<file path="src/rtl/slink_clk_switch_ctrl.sv">
// Link clock switch sequencer: brings up the PHY PLL and moves the
// link clock between refclk and phy_clk without running on an unlocked PLL.
module slink_clk_switch_ctrl #(
   parameter int LOCK_TIMEOUT    = 1024,
   parameter int SETTLE_CYCLES   = 64,
   parameter int MUX_WAIT_CYCLES = 8,
   parameter int CNT_W           = 16
) (
   input  logic       clk,
   input  logic       reset,
   input  logic       phy_clk_req,
   input  logic       phy_pll_lock,
   input  logic       lock_lost_clr,
   output logic       phy_pll_en,
   output logic       use_phy_clk,
   output logic       phy_clk_active,
   output logic       lock_err,
   output logic       lock_lost,
   output logic [2:0] state
);

   typedef enum logic [2:0] {
      S_IDLE      = 3'd0,
      S_WAIT_LOCK = 3'd1,
      S_SETTLE    = 3'd2,
      S_MUX_WAIT  = 3'd3,
      S_ACTIVE    = 3'd4,
      S_REVERT    = 3'd5,
      S_ERROR     = 3'd6
   } state_t;

   localparam logic [CNT_W-1:0] LOCK_LAST   = CNT_W'(LOCK_TIMEOUT - 1);
   localparam logic [CNT_W-1:0] SETTLE_LAST = CNT_W'(SETTLE_CYCLES - 1);
   localparam logic [CNT_W-1:0] MUX_LAST    = CNT_W'(MUX_WAIT_CYCLES - 1);

   state_t           state_q;
   state_t           state_d;
   logic [CNT_W-1:0] cnt_q;
   logic [CNT_W-1:0] cnt_d;
   logic             sync1_q;
   logic             lock_s;
   logic             lock_lost_d;
   logic             pll_en_d;
   logic             use_d;
   logic             active_d;
   logic             err_d;

   // Two-flop synchronizer for the asynchronous PLL lock
   always_ff @(posedge clk) begin
      if (reset) begin
         sync1_q <= 1'b0;
         lock_s  <= 1'b0;
      end else begin
         sync1_q <= phy_pll_lock;
         lock_s  <= sync1_q;
      end
   end

   // Next-state and counter logic
   always_comb begin
      state_d = state_q;
      cnt_d   = cnt_q;
      case (state_q)
         S_IDLE: begin
            if (phy_clk_req) begin
               state_d = S_WAIT_LOCK;
               cnt_d   = '0;
            end
         end
         S_WAIT_LOCK: begin
            if (!phy_clk_req) begin
               state_d = S_IDLE;
            end else if (lock_s) begin
               state_d = S_SETTLE;
               cnt_d   = '0;
            end else if (cnt_q == LOCK_LAST) begin
               state_d = S_ERROR;
            end else begin
               cnt_d = cnt_q + 1'b1;
            end
         end
         S_SETTLE: begin
            if (!phy_clk_req) begin
               state_d = S_IDLE;
            end else if (!lock_s) begin
               state_d = S_WAIT_LOCK;
               cnt_d   = '0;
            end else if (cnt_q == SETTLE_LAST) begin
               state_d = S_MUX_WAIT;
               cnt_d   = '0;
            end else begin
               cnt_d = cnt_q + 1'b1;
            end
         end
         S_MUX_WAIT: begin
            if (!phy_clk_req || !lock_s) begin
               state_d = S_REVERT;
               cnt_d   = '0;
            end else if (cnt_q == MUX_LAST) begin
               state_d = S_ACTIVE;
            end else begin
               cnt_d = cnt_q + 1'b1;
            end
         end
         S_ACTIVE: begin
            if (!phy_clk_req || !lock_s) begin
               state_d = S_REVERT;
               cnt_d   = '0;
            end
         end
         S_REVERT: begin
            if (cnt_q == MUX_LAST) begin
               state_d = S_IDLE;
            end else begin
               cnt_d = cnt_q + 1'b1;
            end
         end
         S_ERROR: begin
            if (!phy_clk_req) begin
               state_d = S_IDLE;
            end
         end
         default: begin
            state_d = S_IDLE;
            cnt_d   = '0;
         end
      endcase
   end

   // Output decode from the next state, so registered outputs track state
   always_comb begin
      pll_en_d = state_d inside {S_WAIT_LOCK, S_SETTLE, S_MUX_WAIT,
                                 S_ACTIVE, S_REVERT};
      use_d    = state_d inside {S_MUX_WAIT, S_ACTIVE};
      active_d = (state_d == S_ACTIVE);
      err_d    = (state_d == S_ERROR);
   end

   // Sticky lock-lost flag; a new loss beats a simultaneous clear
   always_comb begin
      lock_lost_d = lock_lost;
      if (lock_lost_clr) begin
         lock_lost_d = 1'b0;
      end
      if ((state_q == S_MUX_WAIT || state_q == S_ACTIVE) && !lock_s) begin
         lock_lost_d = 1'b1;
      end
   end

   // State, counter and output registers
   always_ff @(posedge clk) begin
      if (reset) begin
         state_q        <= S_IDLE;
         cnt_q          <= '0;
         phy_pll_en     <= 1'b0;
         use_phy_clk    <= 1'b0;
         phy_clk_active <= 1'b0;
         lock_err       <= 1'b0;
         lock_lost      <= 1'b0;
      end else begin
         state_q        <= state_d;
         cnt_q          <= cnt_d;
         phy_pll_en     <= pll_en_d;
         use_phy_clk    <= use_d;
         phy_clk_active <= active_d;
         lock_err       <= err_d;
         lock_lost      <= lock_lost_d;
      end
   end

   assign state = state_q;

endmodule

</file>
<file path="config.mk">
export PLATFORM = asap7
export DESIGN_NAME = slink_clk_switch_ctrl
export DESIGN_NICKNAME = d
export VERILOG_FILES = /design/src/rtl/slink_clk_switch_ctrl.sv
export SDC_FILE = /design/constraint.sdc
export NUM_CORES = 1
export LEC_CHECK = 0
export BUFFER_PORTS_ARGS = -buffer_cell BUFx4_ASAP7_75t_R
export CELL_PAD_IN_SITES_DETAIL_PLACEMENT = 0
export CELL_PAD_IN_SITES_GLOBAL_PLACEMENT = 1
export CORE_ASPECT_RATIO = 0.8
export CORE_UTILIZATION = 48
export CORNER = TC
export CTS_BUF_LIST = BUFx4_ASAP7_75t_R BUFx8_ASAP7_75t_R
export CTS_CLUSTER_DIAMETER = 25
export CTS_CLUSTER_SIZE = 30
export DETAILED_ROUTE_END_ITERATION = 10
export GPL_ROUTABILITY_DRIVEN = 0
export PLACE_DENSITY = 0.81
export SYNTH_ARGS = -nofsm -noshare
export SYNTH_HDL_FRONTEND = slang
export SYNTH_SLANG_ARGS = --single-unit
</file>
<file path="constraint.sdc">
# times in ps, capacitances in fF
create_clock -name clk -period 390 [get_ports clk]
set_input_delay 39 -clock clk [delete_from_list [all_inputs] [get_ports clk]]
set_output_delay 39 -clock clk [all_outputs]
set_load 1 [all_outputs]
</file>
---- Word level (Yosys, flattened, before mapping) ----
Cells that the tools add are included.
cells by class
  $add $sub $neg .......................... 1
  equality and inequality tests ........... 20
  muxes and demuxes ....................... 26
  bitwise operators ....................... 1
  reduce and logical (&&, ||, !) cells .... 10
operators by type and width
  kind                                              number
  two-way mux 16 bit                                10
  one-hot mux 16 bit (7 select lines)               1
  two-way mux 3 bit                                 12
  one-hot mux 3 bit (7 select lines)                1
  == test 3 bit (second input constant)             6
  adder 16 x 1 -> 16 bit (second input constant)    1
  == test 16 x 10 -> 1 bit (second input constant)  1
  == test 16 x 3 -> 1 bit (second input constant)   1
  == test 16 x 6 -> 1 bit (second input constant)   1
  == test 3 x 2 -> 1 bit (second input constant)    4
  inequality test 2 bit (second input constant)     4
  == test 3 x 1 -> 1 bit (second input constant)    2
  AND reduction 6 bit                               1
  nonzero test 5 bit                                1
  nonzero test 2 bit                                2
  logical NOT 3 bit                                 1
  inequality test 3 bit (second input constant)     1
  logical NOT 1 bit                                 2
  logical OR 1 bit                                  2
  two-way mux 1 bit                                 2
  logical AND 1 bit                                 1
  NOT 1 bit                                         1
storage, ports and cells
  flip-flop bits (word level) ............. 26
  output and inout bits ................... 8
  word-level logic and storage cells ...... 67

---- Logic depth before layout (Yosys ltp) ----
Gate-level depths: netlist of run 1.
  depth in word-level cells ............... 7
  depth in mapped cells ................... 11

---- Worst setup path before layout of run 1 ----
OpenSTA, ideal clock, no wires.
  kind .................................... reg2reg
  from .................................... register cnt_q[0]
  to ...................................... register cnt_q[12]
  setup time .............................. 5.7 ps
  data arrival time ....................... 358.7 ps
  required time ........................... 384.3 ps
  slack ................................... 25.6 ps
  stages on the path, launching flop included .. 12
  path through ............................ DFFHQNx1 -> BUFx6f -> OR4x2 -> OR2x2 -> OR5x1 -> BUFx6f -> OA21x2 -> BUFx6f -> AND3x2 -> BUFx6f -> AO21x1 -> AO21x2
on the way
  word-level cells in the longest chain between the ends .. 5
  elaborated cells between the ends (all ways) .. 15
  those cells by class .................... add/sub (1); eq/ne (4); mux (9); reduce/logical (1)
RTL lines
  item                                                                      line    text
  start, declared                                                           38      logic [CNT_W-1:0] cnt_q;
  start signal, assigned                                                    162     cnt_q <= cnt_d;
  adder 16 x 1 -> 16 bit / == test 16 x 6 -> 1 bit (equally long branches)  n/a
  two-way mux 16 bit, on equally long branches                              88, 76
  two-way mux 16 bit, on equally long branches                              85, 73
  two-way mux 16 bit, on equally long branches                              83, 71
  one-hot mux 16 bit (7 select lines)                                       63      case (state_q)
Several ways; a longest one is shown, not always the timed one. The select of a mux whose other input is x is not followed.
A chain may end at the register's enable or synchronous reset.

---- Final worst setup path of run 1 ----
  from .................................... register cnt_q[3]
  to ...................................... register cnt_q[10]
The elaborated chain is that of the path after synthesis.

==> results of run 1 <==
[cell type report]
cell class,instances,area share [%]
clock buffer,3,1.21
sequential,26,29.9
timing repair buffer,19,7.24
tap,44,5.05
inverter,28,4.94
multi-input combinational,128,51.4
clock inverter,1,0.287
[cells in the final DEF, fill, tap and decap left out, drive strengths merged, types with 2 or more instances in the layout]
cell type,count
AOI21,7
NAND2,6
OR4,7
NOR3,4
NOR2,7
OR3,13
AND5,3
AND2,13
AND3,13
INV,29
XNOR2,2
DFFHQN,26
OR2,4
AO21,24
BUF,22
OA211,4
AND4,7
OA21,6
[worst max-delay path by stage]
| stage | start | end | cells after the start |
|---|---|---|---|
| 2_1_floorplan | cnt_q[0] | cnt_q[12] | 11 |
| 3_3_place_gp | cnt_q[3] | cnt_q[10] | 7 |
| 3_5_place_dp | cnt_q[3] | cnt_q[10] | 7 |
| 4_1_cts | cnt_q[3] | cnt_q[10] | 7 |
| 5_1_grt | cnt_q[3] | cnt_q[10] | 7 |
| 6_report | cnt_q[3] | cnt_q[10] | 7 |
[power breakdown]
group / switching, mW / internal (mW) / leakage [nW] / total, mW
Combinational: 0.00925 / 0.00784 / 18.8 / 0.0171
Sequential: 0.000739 / 0.0794 / 5.72 / 0.0802
Clock: 0.0252 / 0.0152 / 0.435 / 0.0404
Total: 0.0352 / 0.102 / 24.9 / 0.138
[flip-flops by register name (all words and copies together) (netlist names)]
name / flops
cnt_q: 16
state: 3
lock_err: 1
lock_lost: 1
lock_s: 1
phy_clk_active: 1
phy_pll_en: 1
sync1_q: 1
use_phy_clk: 1
[per-layer routing]
metal  GRT usage, %  up-vias  wire [µm]
M7                0        -          0
M3             11.2       92        175
M2             16.2      899        179
M4             2.30       14         35
M1                -      691          -
M6                0        0          0
M5             1.46        0          8
[logic make-up after synthesis]
group           Yosys count  share of synthesized area (%)
buf+inv                  37                           9.64
simple gates             78                           32.8
xor+xnor                  3                           2.11
flops                    26                           33.2
compound gates           47                           22.2
[stage by stage]
stage / std cells / hold slack (ps)
after global routing: 249 / 4.00
after CTS: 249 / 4.73
after floorplan: 191 / 45.0
after detailed placement: 245 / 50.7
after global placement: 245 / 48.9
final: 249 / 4.13
==> impl_metrics.yaml, run 1 <==
status:
  outcome: "finished clean"
die:
  die_y_um: 8.17
  rows: 22
  coreArea_um2: 45.5
  die_w_um: 9.71
  start_util_pct: 50.1
  ios: 13
  die_area_um2: 79.3
timing:
  rsz0062_at_grt: "no"
  fin_crit_ps: 372
  slew_headroom_pct: 75.7
  worst_pin_slew_ps: 77.6
  clock.fmax_mhz: 2690
  maxSlewViolCount: 0
  final-setup-viol-count: 0
  fin_crit_sh_pct: 95.4
  fin_worst_skew_ps: 3.57
  hold_viol_final: 0
  setup-tns-final_ps: 0
  setup_ws_ps: 17.9
place:
  postPlaceCellArea_um2: 25.0
  port-buffer-count: 12
  dpl_worst_slack_ps: 24.8
  place_hpwl_um: 308
grt:
  grt_overflow: 0
  grt_usage_pct: 6.38
  grt_pass1_vias: 1551
  grt_max_degree: 16
  grt_pass1_wl_um: 678
hold_path:
  min_from: "reset"
  holdPathStages: 2
  holdCritPathClass: "input port to flip-flop"
  hold_end: "cnt_q[9]"
clock_tree:
  cts_tree: "done"
  cts_max_path_buffers: 2
  numCtsBuffers: 3
  cts-root-buf: "BUFx4"
  clk_latency_ps: 56
  cts.sinks: 26
  cts.clk_slew.worst_paths_ps: 29
  hold_buffers: 0
  cts_setup_buffers: 0
  cts-resized-gates: 0
  h-tree-depth: 1
detailed_routing:
  drtAntennaViolNets: 0
  drt-initial-drc-count: 22
  drc: 0
  vias_per_cell: 6.81
  wl_per_cell_um: 1.59
  firstDrtPassIters: 2
  wl_um: 397
  num_vias: 1696
synth:
  synth_nets: 196
  synth-seq-area-share_pct: 33.2
  yosysWarnings: 1
  ys_top_cells_by_area: "DFFHQNx1, AO21x1, AND2x2"
  yosysUniqueCellTypes: 33
  synth-seq-cells: 26
  synth_ff_type: "DFFHQNx1"
  async_flop_share_pct: 0
  synth_top_area_share_pct: 33.2
  synthCells: 191
  yosysTopAreaCell: "DFFHQNx1"
  synth_area_per_cell_um2: 0.120
  syn-cell-area_um2: 22.8
  synth_common_cells: "DFFHQNx1, INVx1, AO21x1, AND2x2"
worst_setup_path:
  crit_fanout: 15
  path_buf_inv: 0
  rr_startpoint: "cnt_q[3]"
  cp.arrival_ps: 426
  start_kind: "flip-flop"
  required_ps: 444
  cp_cell_sequence: "OR4x2 -> OR2x2 -> OR5x1 -> OA21x2 -> AND3x2 -> AND5x1 -> AO21x2"
  r2r_cells: 7
  reg2reg_to: "cnt_q[10]"
  cp-end-kind: "flip-flop"
  rrSetupSlack_ps: 18
  cpPeakStageDelay_ps: 70
  path_class: "flip-flop to flip-flop"
  cp_top_family: "simple AND/OR/NAND/NOR gates"
  cpMaxStageDelayCell: "OR5x1"
power_and_ir_drop:
  p_per_area_nw_per_um2: 5420
  total_power_mw: 0.138
  ir_worst_vdd_mv: 2.14
  leakage_nw: 24.9
cells_and_area:
  fin_util_pct: 55.7
  register_area_um2: 7.58
  areaGrowthSynthToFinish_pct: 11.2
  num_antenna_cells: 0
  finish.instance_area_um2: 25.4
  nNetsFinal: 211
  multi_input_area_um2: 13.0
  drive_gt1_share_pct: 32.7
  nFillCells: 237
job:
  drv_cap: 0
Note: power is estimated with default switching activity, not from simulation.
==> run 2, diff against run 1 <==
==> config.mk (replaced) <==
export PLATFORM = asap7
export DESIGN_NAME = slink_clk_switch_ctrl
export DESIGN_NICKNAME = d
export VERILOG_FILES = /design/src/rtl/slink_clk_switch_ctrl.sv
export SDC_FILE = /design/constraint.sdc
export NUM_CORES = 1
export LEC_CHECK = 0
export ABC_CLOCK_PERIOD_IN_PS = 390
export BUFFER_PORTS_ARGS = -buffer_cell BUFx4_ASAP7_75t_R
export CORE_ASPECT_RATIO = 0.8
export CORE_UTILIZATION = 60
export CORNER = TC
export CTS_BUF_LIST = BUFx4_ASAP7_75t_R BUFx8_ASAP7_75t_R
export CTS_CLUSTER_DIAMETER = 25
export CTS_CLUSTER_SIZE = 30
export DETAILED_ROUTE_END_ITERATION = 10
export GPL_ROUTABILITY_DRIVEN = 0
export PLACE_DENSITY = 0.8
export SLEW_MARGIN = 20
export SYNTH_ARGS = -nofsm -noshare
export SYNTH_HDL_FRONTEND = slang
export SYNTH_SLANG_ARGS = --single-unit
==> run 2 against run 1 <==
- critical path depth unchanged
- global-route usage up 1.2 points
- sequential share of layout area up 0.12 points
- clock power is 10% lower
- wire length shrank 2.8%
- fmax up 1.3%
- flip-flop and latch count stayed put
- sequential power about the same
- total power shrank 2.7%
==> impl_metrics.yaml, run 2 (synthesis results as in run 1) <==
cells_and_area:
  finish.instance_area_um2: 25.3
  fin_util_pct: 68.3
  largest_reg_flops: 16
  drive_gt1_share_pct: 32.7
  largest-register: "cnt_q"
  areaGrowthSynthToFinish_pct: 10.7
  layout_common_cells: "INVx1, DFFHQNx1, AO21x1"
  nNetsFinal: 212
  nFillCells: 194
  num_antenna_cells: 0
clock_tree:
  clk_latency_ps: 55
  cts_max_path_buffers: 2
  cts-root-buf: "BUFx4"
  cts.clk_slew.worst_paths_ps: 27
  cts_setup_buffers: 0
  h-tree-depth: 1
  hold_buffers: 0
  cts-resized-gates: 0
  cts.sinks: 26
  numCtsBuffers: 3
  cts_tree: "done"
detailed_routing:
  firstDrtPassIters: 4
  num_vias: 1683
  wl_per_cell_um: 1.58
  drtAntennaViolNets: 0
  vias_per_cell: 6.87
  drt-m2-wl_um: 152
  wl_m3_um: 182
  m4_length_um: 43
  drc: 0
  drt-initial-drc-count: 49
  wl_um: 386
timing:
  setup-tns-final_ps: 0
  maxSlewViolCount: 0
  slew_headroom_pct: 75.9
  hold_viol_final: 0
  final-setup-viol-count: 0
  fin_worst_skew_ps: 3.65
  rsz0062_at_grt: "no"
  fin_crit_sh_pct: 94.1
  clock.fmax_mhz: 2720
  setup_ws_ps: 22.8
  fin_crit_ps: 367
  worst_pin_slew_ps: 77.0
die:
  die_w_um: 8.90
  die_area_um2: 66.9
  die_y_um: 7.52
  start_util_pct: 61.7
  rows: 20
  ios: 13
  coreArea_um2: 37.0
place:
  dpl_worst_slack_ps: 25.5
  port-buffer-count: 12
  place_hpwl_um: 311
  postPlaceCellArea_um2: 25.0
power_and_ir_drop:
  total_power_mw: 0.134
  leakage_nw: 24.9
  ir_worst_vdd_mv: 1.77
  p_per_area_nw_per_um2: 5300
worst_setup_path:
  crit_fanout: 15
  cp-end-kind: "flip-flop"
  required_ps: 443
  cp.arrival_ps: 421
  path_class: "flip-flop to flip-flop"
  start_kind: "flip-flop"
hold_path:
  holdCritPathClass: "input port to flip-flop"
grt:
  grt_max_degree: 16
  grt_pass1_vias: 1511
  grt_overflow: 0
  grt_pass1_wl_um: 652
  grt_usage_pct: 7.56
status:
  outcome: "finished clean"
job:
  drv_cap: 0
## run 2: cell count changes in the layout (fill, tap and decap cells not counted)
| cell | delta |
|---|---|
| INVx3 | -1 |
| BUFx3 | +1 |
## run 2: critical path, stage by stage (launching register included)
cell and delay, ps:
DFFHQNx1 56, OR4x2 58, OR2x2 33, OR5x1 69
OA21x2 47, AND3x2 41, AND5x1 35, AO21x2 25
## run 2: area by class of cell
type	instances	area [µm²]	area share, %
timing repair buffer	20	1.92	7.61
tap	40	1.17	4.61
sequential	26	7.58	30.0
multi-input combinational	128	13.0	51.6
inverter	28	1.25	4.96
clock buffer	3	0.306	1.21
## run 2: where the power goes
part,internal [mW],leakage (nW),switching [mW]
Combinational,0.00822,18.9,0.00935
Sequential,0.0795,5.72,0.000735
Clock,0.0141,0.358,0.0221
Total,0.102,24.9,0.0321
## run 2: stage by stage
step / instances / hold slack, ps
2_1_floorplan: 191 / 45.0
3_3_place_gp: 242 / 49.6
3_5_place_dp: 242 / 51.3
4_1_cts: 245 / 6.70
5_1_grt: 245 / 5.80
6_report: 245 / 6.15
## run 2: routing by layer
metal / up-vias / part of all wire [%] / GRT usage [%]
M4: 12 / 11 / 2.80
M5: 0 / 1.8 / 1.61
M6: 0 / 0 / 0
M2: 863 / 39 / 18.1
M3: 116 / 47 / 14.5
M7: - / 0 / 0
M1: 692 / - / -
## run 2: worst paths after layout
path / start / endpoint / slack, ps / depth (start not counted)
hold reg to reg: sync1_q / lock_s / 51 / 1
setup reg to reg: cnt_q[3] / cnt_q[10] / 23 / 7
hold / removal: reset / lock_lost / 6 / 2
setup / recovery: cnt_q[3] / cnt_q[10] / 23 / 7
==> run 3, diff against run 2 <==
--- a/config.mk
+++ b/config.mk
@@ -5,17 +5,19 @@
 export SDC_FILE = /design/constraint.sdc
 export NUM_CORES = 1
 export LEC_CHECK = 0
-export ABC_CLOCK_PERIOD_IN_PS = 390
+export ABC_CLOCK_PERIOD_IN_PS = 362
 export BUFFER_PORTS_ARGS = -buffer_cell BUFx4_ASAP7_75t_R
+export CELL_PAD_IN_SITES_DETAIL_PLACEMENT = 0
+export CELL_PAD_IN_SITES_GLOBAL_PLACEMENT = 1
 export CORE_ASPECT_RATIO = 0.8
-export CORE_UTILIZATION = 60
+export CORE_UTILIZATION = 48
 export CORNER = TC
 export CTS_BUF_LIST = BUFx4_ASAP7_75t_R BUFx8_ASAP7_75t_R
 export CTS_CLUSTER_DIAMETER = 25
 export CTS_CLUSTER_SIZE = 30
 export DETAILED_ROUTE_END_ITERATION = 10
 export GPL_ROUTABILITY_DRIVEN = 0
-export PLACE_DENSITY = 0.8
+export PLACE_DENSITY = 0.81
 export SLEW_MARGIN = 20
 export SYNTH_ARGS = -nofsm -noshare
 export SYNTH_HDL_FRONTEND = slang
==> constraint.sdc (replaced) <==
# times in ps, capacitances in fF
create_clock -name clk -period 362 [get_ports clk]
set_input_delay 36.2 -clock clk [delete_from_list [all_inputs] [get_ports clk]]
set_output_delay 36.2 -clock clk [all_outputs]
set_load 1 [all_outputs]
==> run 3 against run 2 <==
- largest power group unchanged
- sequential power up 7.9%
- sequential share of layout area shrank 0.88 points
- largest cell class unchanged
- total power up 12%
- combinational power is 11% higher
==> impl_metrics.yaml, run 3 (synthesis results as in run 1) <==
status:
  outcome: "finished clean"
clock_tree:
  h-tree-depth: 1
  cts-root-buf: "BUFx4"
  cts.sinks: 26
  cts_tree: "done"
  cts_max_path_buffers: 2
  hold_buffers: 0
  numCtsBuffers: 3
  cts.clk_slew.worst_paths_ps: 31
  clk_latency_ps: 56
die:
  coreArea_um2: 45.5
  die_y_um: 8.17
  rows: 22
  die_w_um: 9.71
  start_util_pct: 50.1
  die_area_um2: 79.3
  ios: 13
worst_setup_path:
  rr_startpoint: "cnt_q[1]"
  crit_fanout: 15
  cp-end-kind: "flip-flop"
  cp.arrival_ps: 409
  required_ps: 416
  path_class: "flip-flop to flip-flop"
  startpoint: "cnt_q[1]"
  start_kind: "flip-flop"
grt:
  grt_pass1_wl_um: 731
  grt_overflow: 0
  grt_usage_pct: 7.00
  grt_max_degree: 16
  grt_pass1_vias: 1626
timing:
  fin_worst_skew_ps: 4.01
  fin_crit_ps: 355
  setup-tns-final_ps: 0
  final-setup-viol-count: 0
  fin_crit_sh_pct: 98.1
  hold_viol_final: 0
  clock.fmax_mhz: 2820
  slew_headroom_pct: 78.2
  worst_pin_slew_ps: 69.6
  maxSlewViolCount: 0
  hold_ws_ps: 0.775
detailed_routing:
  drt-m2-wl_um: 192
  m4_length_um: 41
  drc: 0
  vias_per_cell: 6.77
  wl_um: 439
  num_vias: 1740
  drtAntennaViolNets: 0
  wl_per_cell_um: 1.71
  drt-initial-drc-count: 34
  firstDrtPassIters: 3
  wl_m3_um: 199
power_and_ir_drop:
  p_per_area_nw_per_um2: 5730
  ir_worst_vdd_mv: 2.24
  leakage_nw: 26.4
cells_and_area:
  nNetsFinal: 219
  areaGrowthSynthToFinish_pct: 14.3
  layout_common_cells: "INVx1, DFFHQNx1, AO21x1"
  num_antenna_cells: 0
  drive_gt1_share_pct: 35.7
  largest_reg_flops: 16
  layout_commonest_cell: "INVx1"
  largest-register: "cnt_q"
place:
  port-buffer-count: 12
  place_hpwl_um: 333
job:
  drv_cap: 0
hold_path:
  holdCritPathClass: "input port to flip-flop"
  min_from: "reset"
-- run 3: critical path: stages, from the launching register on --
cell and delay [ps]:
DFFHQNx1 71, OR4x2 54, OR2x2 30, OR5x1 52
OA21x2 41, AND3x2 42, AND5x1 35, AO21x2 24
-- run 3: metrics by stage --
stage	instances	setup slack (ps)	cell area, µm²	utilization, %	total power [mW]
2_1_floorplan	191	-2.39	22.8	-	0.105
3_3_place_gp	250	8.86	25.4	55.9	0.109
3_5_place_dp	250	6.06	25.4	55.9	0.109
4_1_cts	254	1.72	25.8	56.7	0.150
5_1_grt	257	-0.959	26.1	57.3	0.154
6_report	257	6.93	26.1	57.3	0.150
-- run 3: cell type report --
cell class / count / area (µm²)
Inverter: 28 / 1.25
Timing Repair Buffer: 27 / 2.54
Tap cell: 44 / 1.28
Multi-Input combinational cell: 128 / 13.0
Clock inverter: 1 / 0.0729
Clock buffer: 3 / 0.306
Fill cell: 235 / 19.4
Sequential cell: 26 / 7.60
-- run 3: power breakdown --
group / switching [mW] / internal, mW / leakage [nW]
clock network: 0.0272 / 0.0163 / 0.435
registers: 0.000932 / 0.0856 / 5.77
logic: 0.0101 / 0.00938 / 20.2
-- run 3: final timing paths --
| check | cells after the start | slack, ps | endpoint |
|---|---|---|---|
| setup / recovery | 7 | 7 | cnt_q[14] |
| hold / removal | 2 | 0.8 | cnt_q[9] |
| setup reg to reg | 7 | 7 | cnt_q[14] |
| hold reg to reg | 1 | 49 | lock_s |
-- run 3: routing by layer --
| layer | part of all wire [%] | up-vias | GRT usage [%] |
|---|---|---|---|
| M1 | - | 707 | - |
| M2 | 44 | 940 | 17.7 |
| M3 | 45 | 84 | 12.9 |
| M4 | 9.3 | 9 | 1.95 |
| M5 | 1.4 | 0 | 1.35 |
| M6 | 0 | 0 | 0 |
| M7 | 0 | - | 0 |
-- run 3: timing repair --
item,CTS,global route
resized for setup,0,1
endpoints found under the setup margin,0,6
setup buffers,0,3
